**config.mk**
```make
export PLATFORM = asap7
export DESIGN_NAME = ram_arbiter
export DESIGN_NICKNAME = d
export VERILOG_FILES = /design/src/rtl/ram_arbiter.sv
export SDC_FILE = /design/constraint.sdc
export NUM_CORES = 1
export LEC_CHECK = 0
export ABC_AREA = 1
export BUFFER_PORTS_ARGS = -buffer_cell BUFx2_ASAP7_75t_R
export CORE_ASPECT_RATIO = 0.7
export CORE_MARGIN = 1.5
export CORE_UTILIZATION = 40
export CORNER = BC
export DETAILED_ROUTE_END_ITERATION = 7
export PLACE_DENSITY = 0.7
export SLEW_MARGIN = 5
export SYNTH_ARGS = -nofsm -noshare
export SYNTH_HDL_FRONTEND = slang
export SYNTH_SLANG_ARGS = --single-unit
```
**constraint.sdc**
```tcl
# times in ps, capacitances in fF
create_clock -name clk -period 415 [get_ports clk]
set_input_delay 62.25 -clock clk [delete_from_list [all_inputs] [get_ports clk]]
set_output_delay 62.25 -clock clk [all_outputs]
set_load 5 [all_outputs]
```
**src/rtl/ram_arbiter.sv**
```systemverilog
// ram_arbiter
//   Arbitrates a single 64K SRAM between the flash image loader, the 6502 CPU
//   and a diagnostics port.  After reset the flash loader owns the RAM until
//   read_complete; the CPU then owns it.  A diagnostics halt request pulls rdy
//   low, waits for the CPU to finish any pending writes (two consecutive read
//   cycles observed on phi2), then hands the RAM to single diagnostics accesses.
//
// Ports
//   clk, reset            system clock, synchronous active-low reset
//   read_complete         flash image load finished
//   owner[1:0]            00 flash, 01 CPU, 10 diagnostics
//   phi2, rwbar           CPU clock (asynchronous to clk) and read/write
//   cpu_cs/we/address     CPU RAM access, wdatain = CPU write data
//   halted                CPU held (rdy = !halted externally)
//   flash_cs/we/address/datain   loader RAM access
//   halt_req              level request to halt the CPU
//   diag_req/we/address/datain   single access, req held until diag_ack
//   diag_ack              one-cycle pulse marking access complete
//   ram_cs/we/address/datain     to sram64k
module ram_arbiter (
  input  logic        clk,
  input  logic        reset,
  input  logic        read_complete,
  output logic [1:0]  owner,
  input  logic        phi2,
  input  logic        rwbar,
  input  logic        cpu_cs,
  input  logic        cpu_we,
  input  logic [15:0] cpu_address,
  input  logic [7:0]  wdatain,
  output logic        halted,
  input  logic        flash_cs,
  input  logic        flash_we,
  input  logic [15:0] flash_address,
  input  logic [7:0]  flash_datain,
  input  logic        halt_req,
  input  logic        diag_req,
  input  logic        diag_we,
  input  logic [15:0] diag_address,
  input  logic [7:0]  diag_datain,
  output logic        diag_ack,
  output logic        ram_cs,
  output logic        ram_we,
  output logic [15:0] ram_address,
  output logic [7:0]  ram_datain
);

  typedef enum logic [2:0] {
    S_LOAD,
    S_RUN,
    S_HALT_WAIT,
    S_HALTED,
    S_DIAG_ACCESS
  } state_e;

  state_e      state_q, state_d;

  logic        phi2_s1_q, phi2_s2_q, phi2_prev_q;
  logic        rw_s1_q, rw_s2_q, rw_prev_q;
  logic [1:0]  rd_cnt_q, rd_cnt_d;
  logic        diag_phase_q, diag_phase_d;
  logic        diag_block_q, diag_block_d;
  logic        diag_we_q;
  logic [15:0] diag_addr_q;
  logic [7:0]  diag_data_q;
  logic        latch_en;
  logic        phi2_fall;
  logic        diag_go;

  // Falling edge seen two flops deep; it acts on the third clk edge after the pin fell.
  assign phi2_fall = phi2_prev_q & ~phi2_s2_q;

  // rwbar runs through an identical pipeline so rw_prev_q is the value sampled
  // alongside the last phi2-high sample, i.e. the direction of the cycle that just ended.

  // A request still high after its ack is stale until the requester drops it.
  assign diag_go = diag_req & ~diag_block_q;
  assign diag_block_d = diag_req & (diag_block_q | diag_ack);

  always_ff @(posedge clk) begin
    if (!reset) begin
      state_q      <= S_LOAD;
      phi2_s1_q    <= 1'b0;
      phi2_s2_q    <= 1'b0;
      phi2_prev_q  <= 1'b0;
      rw_s1_q      <= 1'b0;
      rw_s2_q      <= 1'b0;
      rw_prev_q    <= 1'b0;
      rd_cnt_q     <= '0;
      diag_phase_q <= 1'b0;
      diag_block_q <= 1'b0;
      diag_we_q    <= 1'b0;
      diag_addr_q  <= '0;
      diag_data_q  <= '0;
    end else begin
      state_q      <= state_d;
      phi2_s1_q    <= phi2;
      phi2_s2_q    <= phi2_s1_q;
      phi2_prev_q  <= phi2_s2_q;
      rw_s1_q      <= rwbar;
      rw_s2_q      <= rw_s1_q;
      rw_prev_q    <= rw_s2_q;
      rd_cnt_q     <= rd_cnt_d;
      diag_phase_q <= diag_phase_d;
      diag_block_q <= diag_block_d;
      if (latch_en) begin
        diag_we_q   <= diag_we;
        diag_addr_q <= diag_address;
        diag_data_q <= diag_datain;
      end
    end
  end

  always_comb begin
    state_d      = state_q;
    rd_cnt_d     = '0;
    diag_phase_d = 1'b0;
    latch_en     = 1'b0;
    case (state_q)
      S_LOAD: begin
        if (read_complete) state_d = S_RUN;
      end
      S_RUN: begin
        if (halt_req) state_d = S_HALT_WAIT;
      end
      S_HALT_WAIT: begin
        if (!halt_req) begin
          state_d = S_RUN;
        end else begin
          rd_cnt_d = rd_cnt_q;
          if (phi2_fall) rd_cnt_d = rw_prev_q ? rd_cnt_q + 2'd1 : 2'd0;
          // Two consecutive reads mean the CPU has no write left in flight.
          if (rd_cnt_d == 2'd2) state_d = S_HALTED;
        end
      end
      S_HALTED: begin
        if (diag_go) begin
          latch_en = 1'b1;
          state_d  = S_DIAG_ACCESS;
        end else if (!halt_req) begin
          state_d = S_RUN;
        end
      end
      S_DIAG_ACCESS: begin
        diag_phase_d = ~diag_phase_q;
        if (diag_phase_q) state_d = S_HALTED;
      end
      default: state_d = S_LOAD;
    endcase
  end

  always_comb begin
    owner       = 2'b00;
    halted      = 1'b0;
    diag_ack    = 1'b0;
    ram_cs      = 1'b0;
    ram_we      = 1'b0;
    ram_address = diag_addr_q;
    ram_datain  = diag_data_q;
    case (state_q)
      S_LOAD: begin
        ram_cs      = flash_cs;
        ram_we      = flash_we;
        ram_address = flash_address;
        ram_datain  = flash_datain;
      end
      S_RUN, S_HALT_WAIT: begin
        owner       = 2'b01;
        halted      = (state_q == S_HALT_WAIT);
        ram_cs      = cpu_cs;
        ram_we      = cpu_we;
        ram_address = cpu_address;
        ram_datain  = wdatain;
      end
      S_HALTED: begin
        owner  = 2'b10;
        halted = 1'b1;
      end
      S_DIAG_ACCESS: begin
        owner    = 2'b10;
        halted   = 1'b1;
        ram_cs   = 1'b1;
        ram_we   = diag_we_q;
        diag_ack = diag_phase_q & reset;
      end
      default: begin
        owner = 2'b00;
      end
    endcase
    // Reset low keeps the RAM quiet even though LOAD mirrors the loader.
    if (!reset) begin
      ram_cs = 1'b0;
      ram_we = 1'b0;
    end
  end

endmodule
```
== After elaboration in Yosys (flattened, before gate mapping) ==
Cells that the tools add are included.
Word-level totals
  register bits: 38
  bits in latches: 0
  bits in writable memories: 0
  bits in read-only memories: 0
  bits of input ports: 84
  logic and storage cells: 61
  memories kept: 0
Cells by class
  add/subtract/negate cells: 1
  $mul: 0
  div/mod/pow operators: 0
  $lt $le $gt $ge: 0
  eq/ne operators: 10
  shift-type cells: 0
  muxes and demuxes: 23
  bitwise operators: 8
  reduce and logical (&&, ||, !) cells: 6
Operators by type and width (count)
  16-bit case mux with 2 select lines: 1
  3-bit two-way mux: 7
  8-bit case mux with 2 select lines: 1
  3-bit case mux with 5 select lines: 1
  2-bit two-way mux: 4
  3-bit by 2-bit equality test with 1-bit output, second input constant: 2
  2-bit inequality test, second input constant: 3
  3-bit inequality test, second input constant: 2
  1-bit case mux with 3 select lines: 2
  1-bit two-way mux: 5
  5-bit AND reduction: 1
  1-bit bitwise AND: 4
  2-bit case mux with 2 select lines: 1
  2-bit OR reduction: 2
  3-bit by 1-bit equality test with 1-bit output, second input constant: 1
  3-bit equality test, second input constant: 1
  3-bit logical NOT: 1
  1-bit inverter: 3
  3-bit AND reduction: 1
  2-bit by 1-bit adder with 2-bit output, second input constant: 1
  2-bit equality test, second input constant: 1
  1-bit case mux with 2 select lines: 1
  2-bit AND reduction: 1
  1-bit OR: 1

== Depth between registers and ports, before layout ==
Gate-level depths: netlist of run 1.
  word-level depth: 9
  gate-level depth with buffers: 9
  depth with buffers taken out: 8

== Least setup slack after synthesis of run 1 ==
Ideal clock, no wire load.
  path kind: register to output
  start point: register state_q[0]
  end point: output ram_address[0]
  data arrival time: 165.4 ps
  data required time: 352.8 ps
  slack: 187.4 ps
  cell stages (with the launch flop): 5
  path buffers: 1
  cell sequence: DFFHQNx1 -> INVx1 -> NOR2x1 -> BUFx2 -> AO221x1
On the way
  longest elaborated chain between the ends: 3
  elaborated cells on any way between the ends: 5
  classes of those cells: eq/ne: 2; mux: 1; reduce/logical: 2
Ends and longest elaborated chain
  from (decl): line 56  | state_e state_q, state_d;
  from (signal assigned): line 96  | state_q <= state_d;
  3-bit by 2-bit equality test with 1-bit output or 3-bit by 1-bit equality test with 1-bit output (tied branches): line 160  | case (state_q)
  2-bit OR reduction: line 160
  16-bit case mux with 2 select lines (*): line 160
  to (decl): line 44  | output logic [15:0] ram_address,
Mark *: on every way between the ends. The rest lies on a longest branch, timed or not.

== Worst setup path in the final report of run 1 ==
  start point: register state_q[0]
  end point: output ram_we
On the way
  longest elaborated chain between the ends: 4
  elaborated cells on any way between the ends: 7
  classes of those cells: eq/ne: 3; mux: 2; reduce/logical: 2
Ends and longest elaborated chain
  3-bit by 2-bit equality test with 1-bit output or 3-bit by 1-bit equality test with 1-bit output (tied branches): line 160
  2-bit OR reduction: line 160
  1-bit case mux with 3 select lines (*): line 160
  1-bit two-way mux (*): line 191  | if (!reset) begin
  to (decl): line 43  | output logic ram_we,
Marked as above.

==> summary by stage, run 1 <==
Synthesis
The cell area that synthesis handed to floorplanning was 31.8 um^2. Synthesis produced a netlist whose cell count is 239. The share of the Yosys chip area taken by registers is 0.349. Of the total synthesized cell area, the portion taken by AND, OR, NAND and NOR gates is 0.292. After synthesis the netlist holds a flip-flop and latch count of 38. The average instance in the mapped netlist occupies 0.133 um^2.

Of the total synthesized cell area, the portion taken by XOR and XNOR cells is 0. After synthesis, the largest family of logic cells by area is simple AND/OR/NAND/NOR gates. In the post-synthesis netlist, the biggest area contributors are DFFHQNx1_ASAP7_75t_R (35%), AO221x1_ASAP7_75t_R (11%), NOR2x1_ASAP7_75t_R (10%).

The area share of the leading cell type in the synthesized netlist is 0.349. The cell accounting for the most synthesized area is DFFHQNx1_ASAP7_75t_R. The post-synthesis adder-cell area fraction is 0.

The count of yosys warnings during synthesis is 1. The compound-gate portion of the synthesized area is 0.275. The number of distinct standard cells referenced by the synthesized netlist is 26. Counting every net in the synthesized netlist gives 323. The most instantiated flip-flop cell in the synthesis netlist is DFFHQNx1_ASAP7_75t_R. Of all flip-flops after synthesis, the portion carrying an async set or reset was 0.

Worst setup path
Measured in cells, the most critical reg-to-reg path has a length of 4. The startpoint kind of the worst setup timing path is a flop. The start of the worst register-to-register path is state_q[2]$_SDFFE_PN0P_. The type of the setup path with the least slack is flop to primary output. Setup slack on the worst reg-to-reg path comes out at 191 ps. Of all nets on the critical path, the largest fanout is 27. The critical path starts at state_q[0]$_SDFFE_PN0P_. At the worst endpoint, the required time is 353 ps. Data on the critical path arrives at its endpoint at 268 ps. The endpoint identified for the worst register-to-register timing path is diag_addr_q[10]$_SDFFE_PN0P_. The worst setup path is captured at a primary output.

Power and ir drop
Across the VDD grid, the largest voltage drop is 5.13 mV. The leakage power is 22.3 nW. The ratio of total power to cell area is 16400 mW/mm^2. The design draws 0.665 mW.

Global routing
Entering global routing, the biggest net connects 52 pins. The first global-routing pass estimated 1180 um of wire. The via count of the first global-routing pass is 2488.

Across every metal layer, demand over resource in global routing totals 0.0639. For this run the aggregate overflow at the end of global routing stands at 0.

CTS
After clock tree synthesis, the setup repair step added 0 buffers. The buffer cell driving the clock tree root is BUFx2_ASAP7_75t_R. Gates resized during post-CTS repair numbered 0. The number of buffers inserted by hold repair at cts is 0. Clock-pin slew was measured on the worst setup and hold paths at 26 ps. The latest clock arrival within the worst-skew pair is 38 ps. TritonCTS built the clock tree. The depth of the CTS H-tree is 2. The number of buffers on the longest clock path is 2. The clock drives 38 sinks. Clock tree synthesis inserted a total of 5 buffers.

Placement
Summed over all nets, the half-perimeter wirelength after detailed placement is 611 um. The global placer's final weighted congestion is 0.518. In this run the tool buffered the top-level ports with 113 buffer cells.

Final layout
The area growth from synthesis to final layout is 27.5%. The number of nets in the layout is 426. The core utilization of the finished layout is 0.525. The fraction of final layout cells with drive strength greater than 1 is 0.481. The top cell types in the final layout, fill and taps aside, are BUFx2_ASAP7_75t_R (119), NOR2x1_ASAP7_75t_R (38), DFFHQNx1_ASAP7_75t_R (38). The most common library cell in the layout ignoring fill and taps is BUFx2_ASAP7_75t_R. The repair_antennas step left the layout with diodes totalling 0.

Floorplanning
The vertical extent of the die is 10.5 um. The number of top-level design ports is 114. The die covers 143 um^2.

For this configuration, the core starts out at a cell density of 0.412. In this run the horizontal extent of the chip is 13.6 um. Row generation in the floorplan step produced 27 rows.

The core box area is 77.2 um^2.

STA
The headroom to the max-slew limit is 0.468. The sum of negative setup slack is 0 ps. The number of endpoints failing setup at the final stage is 0. Setup repair after global routing left no endpoint under its margin.

The worst path in the final design needs a cycle of 330 ps, including I/O delays and setup. The max-slew violation count is 0. The clock skew after layout is 3.03 ps.

The worst hold slack after final layout is 32.5 ps. The top achievable clock speed is 3030 MHz. At the pin with the least slew margin, the transition time is 170 ps. The hold violation total from the final report is 0. Of the available clock period, the critical path in the final layout requires 0.795.

Job
Across the run, the number of max-cap violations was 0.

Worst hold path
The worst min-delay path startpoint is phi2. The capture endpoint of the worst hold path is phi2_s1_q$_SDFF_PN0_. Along the worst hold path, the cell count comes to 2. The path class of the lowest-slack min-delay path is input pin to flop.

Drt
In this run, the number of DRC markers left after iteration 0 of detailed routing was 95. The final wirelength is 763 um. The number of remaining DRC errors is 0. The routed via count divided by cell count is 6.42. The vias after detailed routing is 2550. The detail route stage leaves a number of antenna-violating nets equal to 0. The pre-antenna-repair detailed-routing pass consisted of 4 iterations. Dividing the detail-routed wire length by the instance count gives 1.92 um.

Status
The flow ran to the end, and the final reports show no timing, DRC or antenna violations.
-- where the power goes --
group / internal [mW] / leakage [nW] / switching (mW)
clock network: 0.0414 / 0.576 / 0.0454
registers: 0.161 / 6.24 / 0.0173
logic: 0.158 / 15.5 / 0.242
total: 0.360 / 22.3 / 0.304
-- area by class of cell --
cell class / count / area, um^2
Fill cell: 423 / 36.7
Tap cell: 54 / 1.57
Sequential cell: 38 / 11.1
Timing Repair Buffer: 113 / 8.24
Inverter: 18 / 0.816
Clock buffer: 8 / 0.787
Multi-Input combinational cell: 166 / 18.0
-- cells by family (layout without fill, tap and decap cells) --
| group | after synthesis | after routing |
|---|---|---|
| flops | 38 | 38 |
| buf+inv | 35 | 139 |
| simple gates | 96 | 96 |
| compound gates | 70 | 70 |
-- cell usage after synthesis, types with 2 or more instances --
library cell          number
AND2x2_ASAP7_75t_R         4
AND3x1_ASAP7_75t_R         4
AO21x1_ASAP7_75t_R         4
AO221x1_ASAP7_75t_R       24
AOI21x1_ASAP7_75t_R        5
BUFx2_ASAP7_75t_R          7
BUFx3_ASAP7_75t_R          3
BUFx4f_ASAP7_75t_R         2
BUFx6f_ASAP7_75t_R         4
DFFHQNx1_ASAP7_75t_R      38
INVx1_ASAP7_75t_R         16
INVx2_ASAP7_75t_R          2
NAND2x1_ASAP7_75t_R       36
NAND2x2_ASAP7_75t_R        5
NAND3x1_ASAP7_75t_R        3
NOR2x1_ASAP7_75t_R        38
NOR2x2_ASAP7_75t_R         3
OA211x2_ASAP7_75t_R       25
OA21x2_ASAP7_75t_R         3
OAI21x1_ASAP7_75t_R        7
-- worst max-delay path: stages (launching register included) --
cell	delay, ps
DFFHQNx1_ASAP7_75t_R	59
INVx1_ASAP7_75t_R	26
NOR2x1_ASAP7_75t_R	57
AO22x1_ASAP7_75t_R	34
AO21x1_ASAP7_75t_R	16
AND2x2_ASAP7_75t_R	15
BUFx2_ASAP7_75t_R	19
-- stage by stage --
step | cell area [um^2] | setup slack (ps) | instances
after floorplan | 31.8 | 187 | 239
final | 40.5 | 84.9 | 397
after global routing | 40.5 | 73.1 | 397
after detailed placement | 39.7 | 129 | 389
after CTS | 40.5 | 82.3 | 397
after global placement | 39.7 | 132 | 389
-- sequential cells by signal, summed over array words and instances, names as in the netlist --
register and cells:
diag_phase_q 1, state_q 3, rw_s2_q 1, rw_s1_q 1
diag_data_q 8, phi2_prev_q 1, phi2_s1_q 1, rw_prev_q 1
phi2_s2_q 1, rd_cnt_q 2, diag_addr_q 16, diag_we_q 1
diag_block_q 1
-- layer usage --
metal  routed length (um)  vias to the layer above  global-route usage
M7                      0                        -                   0
M6                      0                        0                   0
M5                     71                        0              0.0365
M4                    100                       71              0.0383
M3                    291                      171               0.102
M2                    299                     1267               0.141
M1                      -                     1041                   -
-- worst max path at each step --
stage	to	slack, ps
6_report	ram_we	85
5_1_grt	ram_we	73
4_1_cts	ram_we	82
3_5_place_dp	ram_we	129
3_3_place_gp	ram_we	132
2_1_floorplan	ram_address[0]	187
No activity file was read; power rests on OpenSTA's default activity.
==> inputs of run 2 (changes only) <==
- ABC_AREA: 1 -> 0
- clock period: 415 -> 280 ps (I/O delays scaled with it)
==> summary by stage, run 2 <==
STA
Setup repair after global routing left no endpoint under its margin. The headroom to the max-slew limit is 0.735. The post-route fraction of the period consumed by the critical path is 0.970. The clock skew after layout is 3.10 ps. The transition at the pin with the smallest max-transition slack is 84.9 ps.

The sum of negative setup slack is 0 ps. The final worst-path setup slack is 8.46 ps. The max-slew violation count is 0. The hold violation total from the final report is 0.

Static timing analysis puts the maximum clock frequency at 3680 MHz. Counting I/O delays and the setup requirement, the final critical path takes 272 ps. The number of endpoints failing setup at the final stage is 0.

Placement
After detailed placement, the total cell area comes to 45.2 um^2. Counting tap cells, the placed design contains a total of 459 instances. The congestion estimate from routability-driven global placement came to 0.533. The placement-stage worst setup slack is 38.9 ps. In this run the tool buffered the top-level ports with 113 buffer cells. The HPWL reported at the end of detailed placement is 739 um.

Drt
Before antenna repair, the detailed router went through 3 iterations. The average wire length per cell after detail routing is 2.04 um. The post-route antenna net violation count is 0. Summed over all layers, the routed wires come to 965 um.

The detailed router finished its first iteration with 94 violations. The vias after detailed routing is 3213. The routed via count divided by cell count is 6.81. The number of remaining DRC errors is 0.

Final layout
In the final layout, the registers with the most flip-flops are diag_addr_q: 16 flops, diag_data_q: 8 flops, state_q: 3 flops. Once layout is complete, the cells apart from fillers number 472. For this run, the post-layout net count is 497. The fraction of final layout cells with drive strength greater than 1 is 0.507. Leaving out fill and tap cells, the most frequent cells in the layout are BUFx2_ASAP7_75t_R (113), OA211x2_ASAP7_75t_R (55), NAND2x1_ASAP7_75t_R (51). After filler insertion, the fill cell instance count of the layout stands at 505. diag_addr_q holds more flip-flops than any other register. Leaving out fill and tap cells, the most frequent cell in the layout is BUFx2_ASAP7_75t_R.

The number of inserted diodes is 0. The register with the most flip-flops in the layout has 16 of them. The area growth from synthesis to final layout is 24.4%.

The final instance area is 46.5 um^2.

Synthesis
For this run, the leading register cell type out of synthesis is DFFHQNx1_ASAP7_75t_R. The number of distinct standard cells referenced by the synthesized netlist is 30. Counting instances in the post-synthesis netlist gives the leading cell types as OA211x2_ASAP7_75t_R (55), NAND2x1_ASAP7_75t_R (51), DFFHQNx1_ASAP7_75t_R (38), INVx1_ASAP7_75t_R (36), AO21x1_ASAP7_75t_R (29). The number of nets in the synthesized netlist is 391.

The proportion of synthesized chip area in sequential cells is 0.297. The cell accounting for the most synthesized area is DFFHQNx1_ASAP7_75t_R. For this run, the number of Yosys warnings is 1. A synthesized cell averages 0.122 um^2. The cell area that synthesis handed to floorplanning was 37.4 um^2.

By area the synthesized netlist is led by DFFHQNx1_ASAP7_75t_R (30%), OA211x2_ASAP7_75t_R (17%), NAND2x1_ASAP7_75t_R (12%). OA211x2_ASAP7_75t_R is the most common cell in the netlist. For this run, asynchronously set or reset flops after synthesis account for 0. The post-synthesis instance total is 307. The area share of the leading cell type in the synthesized netlist is 0.297. The number of storage elements in the synthesis netlist is 38.

CTS
The buffer cell driving the clock tree root is BUFx4_ASAP7_75t_R. The number of hold buffers added after CTS was 0. For the worst-skew pair, the clock arrives at the later sink with an insertion delay of 43 ps. The number of buffers created by CTS is 5. No sink is reached through more buffers than the 2 on the longest clock path.

Counting every sink on the clock net gives 38. The depth of the CTS H-tree is 2. TritonCTS built the clock tree. The clock-pin slew reported for the worst setup and hold paths after clock tree synthesis is 21 ps.

Floorplanning
The core box area is 90.1 um^2. The initial core utilization is 0.415. The vertical extent of the die is 11.1 um. The die covers 161 um^2. Row generation in the floorplan step produced 29 rows. The die width is 14.6 um. 114 I/O pins were placed.

Worst setup path
The largest fanout of any net on the critical path is 30. The startpoint kind of the worst setup timing path is a flop. The library cell contributing the largest single delay on the critical path is DFFHQNx1_ASAP7_75t_R.

The type of the setup path with the least slack is flop to primary output. Data on the critical path arrives at its endpoint at 230 ps. The largest single stage delay on the critical path is 55 ps. Walking the worst path, the cells encountered are BUFx3 -> OA211x2 -> AO21x1 -> AOI22x1 -> BUFx2. The data required time of the critical path is 238 ps. The gate family responsible for the most delay along the worst path is compound AO/OA/AOI/OAI gates. The critical path contains buffers and inverters numbering 2 combined. STA classifies the critical path endpoint as a primary output.

Global routing
In the global route stage, overall resource usage came out at 0.0722. The global-route wire length before repair is 1520 um. Entering global routing, the biggest net connects 38 pins. The aggregate global routing overflow is 0. The via count of the first global-routing pass is 3018.

Job
The tool flagged a number of max-cap violations equal to 0.

Status
The flow ran to the end, and the final reports show no timing, DRC or antenna violations.

Power and ir drop
VDD sags by at most 4.49 mV. Power spread over the standard cell area amounts to 21200 mW/mm^2. The leakage power is 28.2 nW.

Worst hold path
The worst hold path belongs to the class input pin to flop.
## run 2: cell types whose count changed in the layout (fill, tap and decap cells not counted), sizes merged, moves of 7 or more
cell and change:
INV +24, NOR2 -33, BUF +11, AOI22 +23, NAND2 +11, OAI21 -7
AO221 -24, AO21 +25, OA211 +30
## run 2: kinds of logic after synthesis
group / Yosys count / share of synthesized area
AO/OA/AOI/OAI: 117 / 0.368
AND/OR/NAND/NOR: 85 / 0.208
buffers and inverters: 67 / 0.127
flip-flops: 38 / 0.297
## run 2: worst paths after layout
path	depth (start not counted)	slack [ps]	to	start
setup / recovery	5	8	ram_address[15]	state_q[0]$_SDFFE_PN0P_
hold / removal	2	8	rw_s1_q$_SDFF_PN0_	rwbar
setup reg to reg	6	85	diag_data_q[5]$_SDFFE_PN0P_	state_q[2]$_SDFFE_PN0P_
hold reg to reg	1	33	rw_s2_q$_SDFF_PN0_	rw_s1_q$_SDFF_PN0_
## run 2: layer usage
layer | global-route usage | vias up | wire, um | part of all wire
M7 | 0 | - | 0 | 0
M6 | 0 | 0 | 0 | 0
M5 | 0.0284 | 0 | 59 | 0.061
M4 | 0.0365 | 64 | 107 | 0.11
M3 | 0.124 | 207 | 397 | 0.41
M2 | 0.166 | 1651 | 401 | 0.42
M1 | - | 1291 | - | -
## run 2: repair_timing
action,in CTS,in global routing
gates cloned,0,0
setup endpoints to repair,26,13
setup buffers,0,5
hold endpoints to repair,0,0
resized for setup,2,1
## run 2: area by class of cell
type | instances | area [um^2] | area share
repair buffers | 127 | 9.52 | 0.205
inverters | 39 | 1.78 | 0.0383
multi-input cells | 202 | 21.6 | 0.465
clock inverters | 3 | 0.248 | 0.00533
clock buffers | 5 | 0.510 | 0.0110
flip-flops and latches | 38 | 11.1 | 0.239
well taps | 58 | 1.69 | 0.0364
## run 2: metrics by stage
stage / hold WS [ps] / util / power [mW]
3_5_place_dp: 33.1 / 0.502 / 0.857
3_3_place_gp: 32.9 / 0.502 / 0.853
5_1_grt: 6.15 / 0.516 / 1.02
6_report: 7.51 / 0.516 / 0.985
4_1_cts: 7.60 / 0.510 / 0.979
2_1_floorplan: 32.8 / - / 0.733
## run 2: power by group
group / internal [mW] / leakage (nW) / total, mW / switching [mW]
sequential: 0.225 / 6.29 / 0.241 / 0.0163
clock: 0.0497 / 0.560 / 0.127 / 0.0769
combinational: 0.287 / 21.4 / 0.617 / 0.330
total: 0.561 / 28.2 / 0.985 / 0.423
==> inputs of run 3 (changes only) <==
- CORE_UTILIZATION: 40 -> 46
- PLACE_DENSITY: 0.7 -> 0.79
==> summary by stage, run 3 (synthesis gave the netlist of run 2 again) <==
Global routing
The first global-routing pass estimated 1540 um of wire. The via count of the first global-routing pass came to 3154. In the global route stage, overall resource usage came out at 0.0802. The aggregate global routing overflow is 0.

The largest net degree at the start of global routing is 38.

Power and ir drop
Across the VDD grid, the largest voltage drop is 6.72 mV. In this run the power density over the cells is 21800 mW/mm^2. The design draws 1.01 mW. Summed over all cells, the static leakage comes to 28.3 nW.

Floorplanning
The core box area is 78.3 um^2. The floorplan step defined a die boundary enclosing 145 um^2. The vertical extent of the die is 10.5 um.

The initial core utilization is 0.477. The die width is 13.8 um. After floorplanning, the core was divided into 27 placement rows. 114 I/O pins were placed.

Drt
The vias after detailed routing is 3235. After detailed routing, the number of remaining DRC violations is 0. After detailed routing, the number of vias per cell comes to 6.96. The first detailed-routing pass took 4 iterations. The detail route stage leaves a number of antenna-violating nets equal to 0. The average wire length per cell after detail routing is 2.02 um. The initial detailed-routing violation count is 105.

Summed over all layers, the routed wires come to 938 um.

Worst setup path
The kind of capture point of the worst setup path is a primary output. The worst endpoint data arrival time is 228 ps. At the worst endpoint, the required time is 238 ps. Traced cell by cell, the critical path runs through INVx4 -> AND2x2 -> BUFx3 -> AO21x1 -> AOI22x1 -> BUFx2.

STA classifies the critical path startpoint as a flop. Of all nets on the critical path, the largest fanout is 19. The buffer and inverter count on the worst path is 3. The largest individual stage delay along the critical path comes from the cell DFFHQNx2_ASAP7_75t_R. The highest cell delay on the worst timing path is 55 ps.

The gate family responsible for the most delay along the worst path is buffers and inverters. The critical path in this run is classified as flop to primary output.

CTS
The latest clock arrival within the worst-skew pair is 41 ps. The number of setup buffers added after CTS is 0. The clock tree from TritonCTS is done. The number of sinks handled by clock tree synthesis is 38. The depth of the CTS H-tree is 2. The clock passes through at most 2 buffers. The clock-pin slew reported for the worst setup and hold paths after clock tree synthesis is 17 ps. The buffer cell driving the clock tree root is BUFx4_ASAP7_75t_R. In this run, CTS created clock tree buffers numbering 5.

Placement
The congestion estimate from routability-driven global placement came to 0.562. The HPWL reported at the end of detailed placement is 747 um. Timing analysis after detailed placement gives a worst setup slack of 52.3 ps. The count of buffers added on input and output ports is 113.

STA
The max-slew violation count was 0. The minimum clock period after layout is 270 ps. Setup violations remaining at the end of the flow were counted as 0. Static timing analysis puts the maximum clock frequency at 3710 MHz.

The clock arrives with 1.77 ps of skew. Setup repair after global routing left no endpoint under its margin. The transition at the pin with the smallest max-transition slack is 91.2 ps.

The post-route fraction of the period consumed by the critical path is 0.964. The hold violation total from the final report is 0. Adding up every negative setup slack in the final design gives 0 ps. After layout, the worst setup slack is 10.1 ps. In this run the tightest slew margin relative to its limit is 0.715.

Status
The run finished with clean final reports.

Final layout
The area growth from synthesis to layout is 24.3%. The core utilization of the finished layout is 0.593. The number of inserted diodes is 0. The largest registers in the layout are diag_addr_q: 16 flops, diag_data_q: 8 flops, state_q: 3 flops. Ranked by flip-flop count, first place goes to diag_addr_q.

The number of nets in the layout is 495. Leaving out fill and tap cells, the most frequent cells in the layout are BUFx2_ASAP7_75t_R (113), OA211x2_ASAP7_75t_R (55), NAND2x1_ASAP7_75t_R (51). The flip-flop count of the largest register, all copies and words added is 16.

Of the cells placed in the final design, the portion with a size suffix greater than 1 is 0.506. The most common library cell in the layout ignoring fill and taps is BUFx2_ASAP7_75t_R.

Worst hold path
The min-delay analysis places its worst path in the category input pin to flop.

Job
The max capacitance violation total is 0.
-- run 3: metrics by stage --
stage / hold WS, ps / std cells / cell area, um^2
floorplan: 32.8 / 307 / 37.4
global placement: 33.3 / 458 / 45.4
detailed placement: 33.3 / 458 / 45.4
CTS: 9.89 / 465 / 46.4
global route: 9.24 / 465 / 46.4
finish: 10.6 / 465 / 46.4
-- run 3: final cells by class --
class | count | area [um^2]
clock buffer | 7 | 0.977
fill | 457 | 31.9
inverter | 39 | 1.78
multi-input combinational | 202 | 21.5
sequential | 38 | 11.1
tap | 54 | 1.57
timing repair buffer | 125 | 9.46
-- run 3: repair_timing --
action | 4_1_cts | 5_1_grt
endpoints found under the hold margin | 0 | 0
resized for setup | 0 | 2
endpoints found under the setup margin | 0 | 10
hold buffers | 0 | 0
-- run 3: per-layer routing --
metal | track usage | up-vias | part of all wire | wire length [um]
M2 | 0.170 | 1645 | 0.37 | 347
M1 | - | 1286 | - | -
M5 | 0.0364 | 0 | 0.071 | 67
M4 | 0.0414 | 64 | 0.13 | 118
M6 | 0 | 0 | 0 | 0
M7 | 0 | - | 0 | 0
M3 | 0.146 | 240 | 0.43 | 404
-- run 3: final timing paths --
path	depth (start not counted)	slack [ps]	from	end
max reg2reg	6	80	state_q[2]$_SDFFE_PN0P_	diag_data_q[5]$_SDFFE_PN0P_
max	6	10	state_q[0]$_SDFFE_PN0P_	ram_address[13]
min	2	11	rwbar	rw_s1_q$_SDFF_PN0_
min reg2reg	1	33	rw_s1_q$_SDFF_PN0_	rw_s2_q$_SDFF_PN0_
-- run 3: report_power, final --
part / internal (mW) / leakage (nW) / switching [mW]
clock network: 0.0908 / 0.837 / 0.0672
registers: 0.226 / 6.32 / 0.0165
logic: 0.283 / 21.1 / 0.327
